File: config.mk
export PLATFORM = ihp-sg13g2
export DESIGN_NAME = gen_stream_sink
export DESIGN_NICKNAME = d
export VERILOG_FILES = /design/src/rtl/gen_stream_sink.sv
export SDC_FILE = /design/constraint.sdc
export NUM_CORES = 1
export LEC_CHECK = 0
export BUFFER_PORTS_ARGS = -buffer_cell sg13g2_buf_2
export CORE_UTILIZATION = 63
export DETAILED_ROUTE_END_ITERATION = 6
export PLACE_DENSITY = 0.87
export SLEW_MARGIN = 25
export SYNTH_ARGS = -nofsm -noshare
export SYNTH_HDL_FRONTEND = slang
export SYNTH_SLANG_ARGS = --single-unit
File: constraint.sdc
create_clock -name __clock -period 4.3 [get_ports __clock]
set_input_delay 0 -clock __clock [delete_from_list [all_inputs] [get_ports __clock]]
set_output_delay 0 -clock __clock [all_outputs]
set_load 0.01 [all_outputs]
File: src/rtl/gen_stream_sink.sv
// Consumer end of the generator stream interface: launches a run, buffers the
// accepted beats in a small first-word-fall-through FIFO and keeps per-run statistics.
module gen_stream_sink #(
    parameter int WIDTH = 32,
    parameter int DEPTH = 4,
    parameter int CNT_W = 16
) (
    input  logic             __clock,
    input  logic             __reset,
    input  logic             start,
    output logic             gen_start,
    input  logic             gen_valid,
    input  logic             gen_done,
    input  logic [WIDTH-1:0] gen_data,
    output logic             gen_ready,
    output logic             out_valid,
    output logic [WIDTH-1:0] out_data,
    input  logic             out_ready,
    output logic             busy,
    output logic [CNT_W-1:0] count,
    output logic [WIDTH-1:0] sum,
    output logic             run_done
);

    localparam int          AW       = (DEPTH > 1) ? $clog2(DEPTH) : 1;
    localparam logic [AW:0] FULL_OCC = DEPTH[AW:0];
    localparam logic [AW:0] OCC_ONE  = 1;
    localparam logic [AW-1:0] PTR_ONE = 1;
    localparam logic [CNT_W-1:0] CNT_ONE = 1;

    typedef enum logic [2:0] {
        IDLE,
        LAUNCH,
        COLLECT,
        DRAIN,
        FINISH
    } state_t;

    state_t           state_q;
    logic [WIDTH-1:0] mem_q [DEPTH];
    logic [AW-1:0]    wptr_q, wptr_d;
    logic [AW-1:0]    rptr_q, rptr_d;
    logic [AW:0]      occ_q, occ_d;
    logic             gen_start_q;
    logic             gen_ready_q;
    logic             out_valid_q;
    logic [WIDTH-1:0] out_data_q, out_data_d;
    logic             busy_q;
    logic             run_done_q;
    logic [CNT_W-1:0] count_q;
    logic [WIDTH-1:0] sum_q;
    logic             gen_xfer;
    logic             push;
    logic             term;
    logic             pop;

    always_comb begin
        gen_xfer = (state_q == COLLECT) && gen_valid && gen_ready_q;
        push     = gen_xfer && !gen_done;
        term     = gen_xfer && gen_done;
        pop      = out_valid_q && out_ready;
        wptr_d   = push ? wptr_q + PTR_ONE : wptr_q;
        rptr_d   = pop  ? rptr_q + PTR_ONE : rptr_q;
        occ_d    = occ_q;
        if (push && !pop) begin
            occ_d = occ_q + OCC_ONE;
        end else if (pop && !push) begin
            occ_d = occ_q - OCC_ONE;
        end
        // A beat written this cycle into the slot that becomes the head must bypass the array.
        out_data_d = (push && (rptr_d == wptr_q)) ? gen_data : mem_q[rptr_d];
    end

    always_ff @(posedge __clock) begin
        if (push) begin
            mem_q[wptr_q] <= gen_data;
        end
    end

    always_ff @(posedge __clock or negedge __reset) begin
        if (!__reset) begin
            state_q     <= IDLE;
            wptr_q      <= '0;
            rptr_q      <= '0;
            occ_q       <= '0;
            gen_start_q <= 1'b0;
            gen_ready_q <= 1'b0;
            out_valid_q <= 1'b0;
            out_data_q  <= '0;
            busy_q      <= 1'b0;
            run_done_q  <= 1'b0;
            count_q     <= '0;
            sum_q       <= '0;
        end else begin
            wptr_q      <= wptr_d;
            rptr_q      <= rptr_d;
            occ_q       <= occ_d;
            out_valid_q <= (occ_d != '0);
            out_data_q  <= out_data_d;
            gen_start_q <= 1'b0;
            gen_ready_q <= 1'b0;
            run_done_q  <= 1'b0;

            if (push) begin
                if (count_q != {CNT_W{1'b1}}) begin
                    count_q <= count_q + CNT_ONE;
                end
                sum_q <= sum_q + gen_data;
            end

            // gen_ready is registered from next occupancy, so it always reflects !full
            // of the occupancy seen on the following edge (no pass-through when full).
            case (state_q)
                IDLE: begin
                    if (start) begin
                        state_q     <= LAUNCH;
                        gen_start_q <= 1'b1;
                        busy_q      <= 1'b1;
                        count_q     <= '0;
                        sum_q       <= '0;
                    end
                end
                LAUNCH: begin
                    state_q     <= COLLECT;
                    gen_ready_q <= (occ_d != FULL_OCC);
                end
                COLLECT: begin
                    if (term) begin
                        state_q <= DRAIN;
                    end else begin
                        gen_ready_q <= (occ_d != FULL_OCC);
                    end
                end
                DRAIN: begin
                    if (occ_q == '0) begin
                        state_q    <= FINISH;
                        run_done_q <= 1'b1;
                    end
                end
                FINISH: begin
                    state_q <= IDLE;
                    busy_q  <= 1'b0;
                end
                default: begin
                    state_q <= IDLE;
                    busy_q  <= 1'b0;
                end
            endcase
        end
    end

    assign gen_start = gen_start_q;
    assign gen_ready = gen_ready_q;
    assign out_valid = out_valid_q;
    assign out_data  = out_data_q;
    assign busy      = busy_q;
    assign count     = count_q;
    assign sum       = sum_q;
    assign run_done  = run_done_q;

endmodule
==> reports/summary.txt, run 1 <==
Max H-tree Level: 2
Total GRT Usage: 10.7%
RSZ-0062 raised after global routing: false
register bit total from synthesis: 223
Worst EP required: 4470 ps
Slew HR: 70.7%
Yosys cell types: 37
largest net degree at the start of global routing: 9
Most used DFF post-synth: dfrbpq_1
first-pass GRT wire length: 58.1 mm
Die W: 215 µm
clock skew after layout: 8.16 ps
status: finished, final reports clean
starting density of the core: 63.8%
IO Port Bufs: 122
Slew Viols, Final: 0
post-route minimum period: 2420 ps
pins over their fanout limit: 0
final hold viol count: 0
main area contributors after synthesis: dfrbpq_1, mux2_1, mux4_1
Worst-Margin Slew: 735 ps
ANT cells: 0
yosys warns: 1
CTS Buf Count: 33
die area: 46100 µm²
post-route setup slack: 1880 ps
CP Data Arrival Time: 2590 ps
DP Wirelength: 27.7 mm
critical path type: reg2reg
Placement Rows: 47
Worst VDD drop: 4.28 mV
cell count after synthesis: 984
Sinks on Clock Net: 223
DRC: 0
core area: 31900 µm²
Top Ports: 123
Max Fclk: 414 MHz
pre-CTS WS: 1960 ps
share of layout cells above drive strength 1: 12.6%
CP endpoint kind: flop
global route overflow: 0
tap cells: 0
Final TNS setup: 0 ps
Commonest cells post-synth: dfrbpq_1, mux2_1, nor2_1
DRT antenna net count: 0
crit share post-route: 56.2%
Util after Layout: 75.0%
Vias/cell: 6.26
Post-CTS Setup Bufs: 0
TritonCTS clock tree: built
crit path max fanout: 5
final RePlAce weighted congestion: 0.489
via count: 7976
TritonRoute pass-1 iters: 4
Critical Path Start Type: flop
Worst Hold Margin: 42.3 ps
Avg Cell Area, Syn: 20.7 µm²
1st-iter DRT viols: 405
count leader, synth: dfrbpq_1
total wire length: 37.6 mm
P_leak: 0.663 µW
sequential area share after synthesis: 53.6%
CTS root buffer: buf_8
die height: 215 µm
WL per Instance: 29.5 µm
Area growth syn-to-layout: 17.4%
# setup viols final: 0
vias in the first global route: 8223
Post-Syn Area: 20400 µm²
placed cell area: 22200 µm²
initial antenna violation count: 0
final instance area: 23900 µm²
final net count: 1314
area share of the largest cell type after synthesis: 53.6%
CTS Buffer Depth: 3
clock-pin slew on the worst setup and hold paths: 30 ps
worst skew pair latency: 300 ps
PwrDens: 326 nW/µm²
MaxCap Viol Count: 0
cell taking the most area after synthesis: dfrbpq_1
hold crit path type: in2reg
## stage by stage
stage | instances | power (µW)
finish | 1275 | 7800
global route | 1275 | 8100
CTS | 1275 | 7820
detailed placement | 1222 | 6190
global placement | 1222 | 6110
floorplan | 1111 | 5640
## layout make-up
class	count	area, µm²
inverters	19	103
clock inverters	1	5.44
repair buffers	225	2030
clock buffers	33	1390
fillers	1303	7980
tie cells	128	929
flip-flops and latches	223	10900
multi-input cells	646	8530
## flip-flops by register name, summed over array words and instances, names as in the netlist
name,flops
run_done,1
out_data,32
state_q,3
gen_start,1
sum,32
wptr_q,2
mem_q,128
gen_ready,1
busy,1
rptr_q,2
count,16
out_valid,1
occ_q,3
## metal layers
metal | wire length (µm) | vias to the layer above | GRT usage, % | share of wire [%]
Metal1 | - | 4077 | - | -
Metal2 | 20400 | 3726 | 27.2 | 54
Metal3 | 16300 | 173 | 16.6 | 43
Metal4 | 862 | 0 | 0 | 2.3
Metal5 | 0 | - | 0 | 0
## critical path, cell delays in order (launching register included)
cell and delay [ps]:
dfrbpq_1 220, a21o_1 150, a221oi_1 320, or4_2 230, a21o_2 140, nand4_1 220
a221oi_1 240, nor4_2 100, a221oi_1 200, o21ai_1 120, xnor2_1 120, or3_1 160
a21oi_2 60
## timing repair
item,CTS,global route
hold buffers,19,0
gates resized for setup,0,0
endpoints found under the hold margin,65,0
## path summary, 6_finish.rpt
check	from	to	slack, ps	cells after the start
min in group asynchronous	__reset	count[10]	320	2
setup reg to reg	sum[0]	sum[23]	1880	12
setup / recovery	sum[0]	sum[23]	1880	12
hold / removal	gen_data[9]	sum[9]	40	5
max in group asynchronous	__reset	out_data[20]	2890	6
hold reg to reg	mem_q[3][16]	mem_q[3][16]	280	2
## where the power goes
part	total, µW	internal (µW)	switching, µW
registers	4160	3820	335
logic	2050	1190	863
clock network	1590	1030	567
## logic make-up (layout without fill, tap and decap cells)
group	Yosys count	after routing	share of synthesized area (%)
XOR/XNOR	79	79	5.63
multiplexers	178	178	19.0
flip-flops	223	223	53.6
buffers and inverters	114	278	4.40
AND/OR/NAND/NOR	274	274	11.7
other	1	128	0.0356
AO/OA/AOI/OAI	115	115	5.58
## cell usage in the layout, fill, tap and decap left out
cell	Yosys	layout
dfrbpq_1	223	223
and3_1	6	6
nand4_1	13	13
or4_1	1	1
buf_16	0	28
nand2b_1	8	8
a221oi_1	11	11
a21oi_2	1	1
mux4_1	32	32
inv_1	19	20
a21o_2	1	1
nor4_1	8	8
a21o_1	5	5
and2_1	14	14
xor2_1	24	24
and3_2	1	1
buf_1	75	84
or2_1	23	23
buf_2	11	122
tiehi	1	128
nor2_2	1	1
nor2b_1	7	7
nor3_1	18	18
xnor2_1	55	55
dlygate4sd3_1	0	19
nand2_1	52	52
nand3b_1	1	1
nand3_1	21	21
a22oi_1	2	2
o21ai_1	49	49
or4_2	1	1
buf_8	2	5
nor4_2	1	1
and4_1	6	6
nor2_1	86	86
mux2_1	146	146
a21oi_1	46	46
or3_1	6	6
(Power assumes the default switching activity.)
==> run 2, diff against run 1 <==
--- a/config.mk
+++ b/config.mk
@@ -5,10 +5,11 @@
 export SDC_FILE = /design/constraint.sdc
 export NUM_CORES = 1
 export LEC_CHECK = 0
+export ABC_AREA = 1
 export BUFFER_PORTS_ARGS = -buffer_cell sg13g2_buf_2
-export CORE_UTILIZATION = 63
+export CORE_UTILIZATION = 59
 export DETAILED_ROUTE_END_ITERATION = 6
-export PLACE_DENSITY = 0.87
+export PLACE_DENSITY = 0.82
 export SLEW_MARGIN = 25
 export SYNTH_ARGS = -nofsm -noshare
 export SYNTH_HDL_FRONTEND = slang
==> constraint.sdc (replaced) <==
create_clock -name __clock -period 2.4 [get_ports __clock]
set_input_delay 0 -clock __clock [delete_from_list [all_inputs] [get_ports __clock]]
set_output_delay 0 -clock __clock [all_outputs]
set_load 0.01 [all_outputs]
==> run 2 against run 1 <==
The run now ends with setup timing unresolved. Die area increased by 4.7%. Via count is 31% higher. Global-route usage up 0.98 points. Synthesized area shrank 1.0%. Clock-buffer cell count unchanged. Critical path type unchanged. Core utilization rose by 0.90 points. Highest routed layer unchanged. Flip-flop and latch count did not move. Cell count up 42%.
==> reports/summary.txt, run 2 <==
clock skew after layout: 5.51 ps (-2.65 ps)
Max Fclk: 350 MHz (-15%)
pre-CTS WS: -292 ps (-2250 ps)
WP buf/inv: 2 (+2)
share of layout cells above drive strength 1: 13.7% (+1.1 points)
Worst EP required: 2580 ps (-1890 ps)
DRC: 0 (unchanged)
WL per Instance: 23.1 µm (-22%)
CTS Buf Count: 33 (unchanged)
max reg flops: 128 (unchanged)
CP delay by family, top: simple AND/OR/NAND/NOR gates
critical path type: reg2reg
worst skew pair latency: 300 ps (about the same)
Sinks on Clock Net: 223 (unchanged)
TritonRoute pass-1 iters: 4 (unchanged)
yosys warns: 1 (unchanged)
Top Ports: 123 (unchanged)
die area: 48300 µm² (+4.7%)
cell taking the most area after synthesis: dfrbpq_1
cell repeated most along the worst path: nand2_2
Layout fillers: 1451 (+11%)
CTS Buffer Depth: 3 (unchanged)
sequential area share after synthesis: 54.2% (+0.56 points)
Vias/cell: 5.75 (-8.0%)
largest net degree at the start of global routing: 9 (unchanged)
main area contributors after synthesis: dfrbpq_1, o21ai_1, nand2_1
Avg Cell Area, Syn: 15.2 µm² (-27%)
final net count: 1850 (+41%)
final RePlAce weighted congestion: 0.489 (+0.16%)
P_leak: 0.681 µW (+2.7%)
TritonCTS clock tree: built
Slew Viols, Final: 0 (unchanged)
starting density of the core: 60.3% (-3.6 points)
cell count after synthesis: 1330 (+35%)
Worst VDD drop: 9.36 mV (+120%)
area share of the largest cell type after synthesis: 54.2% (+0.56 points)
Max H-tree Level: 2 (unchanged)
placed cell area: 22700 µm² (+2.4%)
die height: 220 µm (+2.3%)
Post-Syn Area: 20200 µm² (-1.0%)
Yosys cell types: 30 (-19%)
CP Data Arrival Time: 3040 ps (+450 ps)
DP Wirelength: 29.1 mm (+5.0%)
Slew HR: 86.1% (+15 points)
CP peak stage delay: 190 ps (-130 ps)
Largest Register: mem_q
DRT antenna net count: 0 (unchanged)
slowest CP cell: dfrbpq_2
IO Port Bufs: 122 (unchanged)
post-route setup slack: -456 ps (-2340 ps)
total wire length: 41.8 mm (+11%)
crit share post-route: 119% (+63 points)
ANT cells: 0 (unchanged)
final hold viol count: 0 (unchanged)
status: complete, but fails checks
Placement Rows: 48 (+2.1%)
Critical Path Start Type: flop
Final TNS setup: -2630 ps (-2630 ps)
via count: 10400 (+31%)
initial antenna violation count: 0 (unchanged)
Util after Layout: 75.9% (+0.90 points)
first-pass GRT wire length: 67.8 mm (+17%)
global route overflow: 0 (unchanged)
clock-pin slew on the worst setup and hold paths: 30 ps (about the same)
tap cells: 0 (unchanged)
post-route minimum period: 2860 ps (+440 ps)
Most used DFF post-synth: dfrbpq_1
most frequent cells in the layout: o21ai_1, nand2_1, dfrbpq_1
Worst-Margin Slew: 349 ps (-387 ps)
pins over their fanout limit: 0 (unchanged)
crit path max fanout: 2 (-3)
CP endpoint kind: flop
vias in the first global route: 10500 (+27%)
Area growth syn-to-layout: 25.9%
core area: 33400 µm² (+4.9%)
most common cell after layout, fill and taps aside: o21ai_1
RSZ-0062 raised after global routing: true
Commonest cells post-synth: o21ai_1, nand2_1, dfrbpq_1
Total GRT Usage: 11.6% (+0.98 points)
# setup viols final: 9 (+9)
hold crit path type: in2reg
failing checks: setup timing
1st-iter DRT viols: 587 (+45%)
count leader, synth: o21ai_1
Die W: 220 µm (+2.3%)
MaxCap Viol Count: 0 (unchanged)
CTS root buffer: buf_8
final instance area: 25400 µm² (+6.1%)
register bit total from synthesis: 223 (unchanged)
PwrDens: 526 nW/µm² (+61%)
run 2: cell count changes after synthesis, moves of 13 or more:
cell / previous run / this run
mux4_1: 32 / 0
o21ai_1: 49 / 301
nand2b_1: 8 / 31
inv_1: 19 / 125
a21oi_1: 46 / 95
mux2_1: 146 / 1
nand2_1: 52 / 249
or2_1: 23 / 0
nor3_1: 18 / 4
and2_1: 14 / 1
nand2_2: 0 / 49
xnor2_1: 55 / 18
run 2: cell families after synthesis:
family	count (synthesis)	synth area share (%)
simple gates	465	18.5
buf+inv	202	6.34
compound gates	402	18.2
flops	223	54.2
xor+xnor	36	2.59
other cells	1	0.0360
mux	1	0.0900
run 2: cell type report:
type / count / area [µm²] / share of cell area, %
Inverter: 131 / 724 / 2.85
Clock inverter: 1 / 5.44 / 0.0215
Clock buffer: 33 / 1390 / 5.47
Timing Repair Buffer: 391 / 3410 / 13.5
Multi-Input combinational cell: 904 / 7990 / 31.5
Tie cell: 128 / 929 / 3.66
Sequential cell: 223 / 10900 / 43.1
run 2: worst min-delay path, stage by stage:
cell	delay, ps
buf_2	60
nand2_1	50
o21ai_1	80
a22oi_1	80
run 2: where the power goes:
part | switching [µW] | total, µW | internal, µW
combinational | 2230 | 3680 | 1450
clock | 1040 | 2880 | 1840
sequential | 350 | 6780 | 6430
run 2: per-stage QoR:
stage | hold WS (ps) | power (µW) | std cells
floorplan | 97.0 | 8910 | 1457
global placement | 229 | 9940 | 1660
detailed placement | 228 | 10100 | 1660
CTS | 15.8 | 13200 | 1850
global route | 34.9 | 14000 | 1811
finish | 41.7 | 13300 | 1811
run 2: worst paths after layout:
check / cells after the start / to / slack (ps) / start
hold reg to reg: 2 / mem_q[2][14] / 290 / mem_q[2][14]
setup reg to reg: 40 / sum[31] / -460 / sum[0]
min in group asynchronous: 2 / sum[28] / 340 / __reset
setup / recovery: 40 / sum[31] / -460 / sum[0]
hold / removal: 4 / gen_ready / 40 / gen_valid
max in group asynchronous: 5 / sum[12] / 1300 / __reset
run 2: routing by layer:
| layer | global-route usage (%) | routed length (µm) |
|---|---|---|
| Metal2 | 30.1 | 22500 |
| Metal3 | 16.8 | 17100 |
| Metal4 | 1.22 | 2220 |
| Metal5 | 0 | 0 |
run 2: repair_timing:
action / 4_1_cts / 5_1_grt
endpoints found under the hold margin: 114 / 0
endpoints found under the setup margin: 6 / 17
gates resized for setup: 7 / 28
setup buffers: 128 / 13
hold buffers: 30 / 0
pin swaps: 6 / 9
==> run 3, diff against run 2 <==
--- a/config.mk
+++ b/config.mk
@@ -8,6 +8,7 @@
 export ABC_AREA = 1
 export BUFFER_PORTS_ARGS = -buffer_cell sg13g2_buf_2
 export CORE_UTILIZATION = 59
+export CTS_BUF_LIST = sg13g2_buf_16
 export DETAILED_ROUTE_END_ITERATION = 6
 export PLACE_DENSITY = 0.82
 export SLEW_MARGIN = 25
==> run 3 against run 2 <==
Largest cell class unchanged. Combinational power about the same. Largest power group unchanged. Die area unchanged. Critical endpoint unchanged. Core utilization shrank 0.67 points. The run still ends with setup timing unresolved. Clock skew barely moved.
==> reports/summary.txt, run 3 (synthesis results as in run 2) <==
Worst-Margin Slew: 327 ps (-22.1 ps)
Vias/cell: 5.78 (+0.49%)
post-route minimum period: 2810 ps (-46.9 ps)
DRT antenna net count: 0 (unchanged)
WP buf/inv: 1 (-1)
Placement Rows: 48 (unchanged)
Critical Path Start Type: flop
P_sw: 3670 µW (+1.2%)
WL per Instance: 23.5 µm (+1.9%)
slowest CP cell: dfrbpq_2
Max H-tree Level: 2 (unchanged)
most common cell after layout, fill and taps aside: o21ai_1
most frequent cells in the layout: o21ai_1, nand2_1, dfrbpq_1
final net count: 1832 (-0.97%)
non-filler cells, final: 1793 (-0.99%)
worst skew pair latency: 250 ps (-50 ps)
routed wl Metal4: 3.03 mm (+37%)
pins over their fanout limit: 0 (unchanged)
DP Wirelength: 29.1 mm (unchanged)
clock network fraction of total power: 22.6% (+1.0 points)
RSZ-0062 raised after global routing: true
clock-pin slew on the worst setup and hold paths: 20 ps (about the same)
post-route setup slack: -409 ps (+46.9 ps)
Sinks on Clock Net: 223 (unchanged)
max reg flops: 128 (unchanged)
CTS Buf Count: 33 (unchanged)
status: complete, but fails checks
TritonRoute pass-1 iters: 5 (+1)
IO Port Bufs: 122 (unchanged)
reg2reg start: sum[0]
CP delay by family, top: simple AND/OR/NAND/NOR gates
crit share post-route: 117% (-2.0 points)
FF-to-FF End: sum[31]
starting density of the core: 60.3% (unchanged)
sw frac: 27.1% (-0.098 points)
die height: 220 µm (unchanged)
Metal3 wire len: 17.0 mm (-0.31%)
Slew Viols, Final: 0 (unchanged)
DRC: 0 (unchanged)
Util after Layout: 75.2% (-0.67 points)
Total GRT Usage: 11.7% (+0.046 points)
largest net degree at the start of global routing: 9 (unchanged)
global route overflow: 0 (unchanged)
hold crit path type: in2async
Tot Pwr: 13600 µW (+1.6%)
placed insts: 1660 (unchanged)
placed cell area: 22700 µm² (unchanged)
Slew HR: 87.0% (+0.88 points)
first-pass GRT wire length: 67.7 mm (-0.21%)
TritonCTS clock tree: built
cell repeated most along the worst path: nand2_2
clock skew after layout: 5.95 ps (+0.447 ps)
reg2reg path depth: 39 (-2.5%)
Seq pwr share: 50.0% (-0.8 points)
final RePlAce weighted congestion: 0.489 (unchanged)
MaxCap Viol Count: 0 (unchanged)
critical path type: reg2reg
P_leak: 0.687 µW (+0.95%)
CTS Buffer Depth: 3 (unchanged)
total wire length: 42.2 mm (+0.90%)
Metal2 wire length: 22.1 mm (-1.7%)
via count: 10400 (-0.51%)
Max Fclk: 356 MHz (+1.7%)
pre-CTS WS: -292 ps (unchanged)
core area: 33400 µm² (unchanged)
CP endpoint kind: flop
Die W: 220 µm (unchanged)
CTS root buffer: buf_16
failing checks: setup timing
vias in the first global route: 10400 (-0.88%)
tap cells: 0 (unchanged)
ANT cells: 0 (unchanged)
Worst EP required: 2530 ps (-50 ps)
Top Ports: 123 (unchanged)
initial antenna violation count: 0 (unchanged)
die area: 48300 µm² (unchanged)
share of layout cells above drive strength 1: 14.4% (+0.64 points)
final hold viol count: 0 (unchanged)
CP peak stage delay: 190 ps (about the same)
Largest Register: mem_q
crit path max fanout: 2 (unchanged)
Worst VDD drop: 10.8 mV (+15%)
PwrDens: 539 nW/µm² (+2.5%)
# setup viols final: 10 (+1)
Internal: 9890 µW (+1.7%)
reg2reg setup slack: -410 ps (+50 ps)
Logic pwr share: 27.4% (-0.2 points)
1st-iter DRT viols: 576 (-1.9%)
CP Data Arrival Time: 2940 ps (-100 ps)
final instance area: 25200 µm² (-0.88%)
Area growth syn-to-layout: 24.8%
==> run 3: cell count changes in the layout (fill, tap and decap cells not counted) <==
cell | previous run | this run
buf_1 | 217 | 214
buf_16 | 28 | 33
buf_8 | 8 | 3
dlygate4sd3_1 | 30 | 6
buf_2 | 141 | 150
==> run 3: worst max-delay path by stage <==
stage	from	endpoint	slack, ps	depth (start not counted)
finish	sum[0]	sum[31]	-410	39
global route	sum[0]	sum[30]	-570	36
CTS	sum[0]	sum[30]	-230	36
detailed placement	sum[0]	sum[30]	-290	36
global placement	sum[0]	sum[30]	-170	36
floorplan	sum[0]	sum[31]	40	38
==> run 3: power groups by stage <==
stage | clock network [µW] | logic (µW) | registers (µW)
after floorplan | 0 | 2100 | 6810
after global placement | 0 | 3160 | 6780
after detailed placement | 0 | 3270 | 6800
after CTS | 3070 | 3570 | 6770
after global routing | 3190 | 4160 | 6850
final | 3060 | 3710 | 6780
==> run 3: metrics by stage <==
step / hold WS (ps) / TNS [ps]
2_1_floorplan: 97.0 / 0
3_3_place_gp: 229 / -365
3_5_place_dp: 228 / -914
4_1_cts: 6.52 / -1850
5_1_grt: 12.5 / -4720
6_report: 28.5 / -2770
==> run 3: layout make-up <==
type | count | area (µm²)
clock buffers | 33 | 1500
clock inverters | 1 | 5.44
fillers | 1474 | 8290
inverters | 131 | 724
multi-input cells | 904 | 7990
flip-flops and latches | 223 | 10900
tie cells | 128 | 929
repair buffers | 373 | 3080
==> run 3: worst register-to-register path, delay by kind of cell (launching register included) <==
family	cells	stage delay, ps
flops	1	190
compound gates	1	150
simple gates	37	2260
buf+inv	1	110
==> run 3: repair_timing <==
item / in CTS / in global routing
setup buffers: 128 / 12
hold buffers: 6 / 0
endpoints found under the hold margin: 21 / 0
setup endpoints to repair: 6 / 18
gates resized for setup: 7 / 35
pin swaps: 6 / 10
==> run 3: routing by layer <==
layer | vias up | share of wire (%) | track usage, %
Metal3 | 444 | 40 | 16.8
Metal4 | 0 | 7.2 | 1.20
Metal1 | 5297 | - | -
Metal2 | 4626 | 52 | 30.4
Metal5 | - | 0 | 0
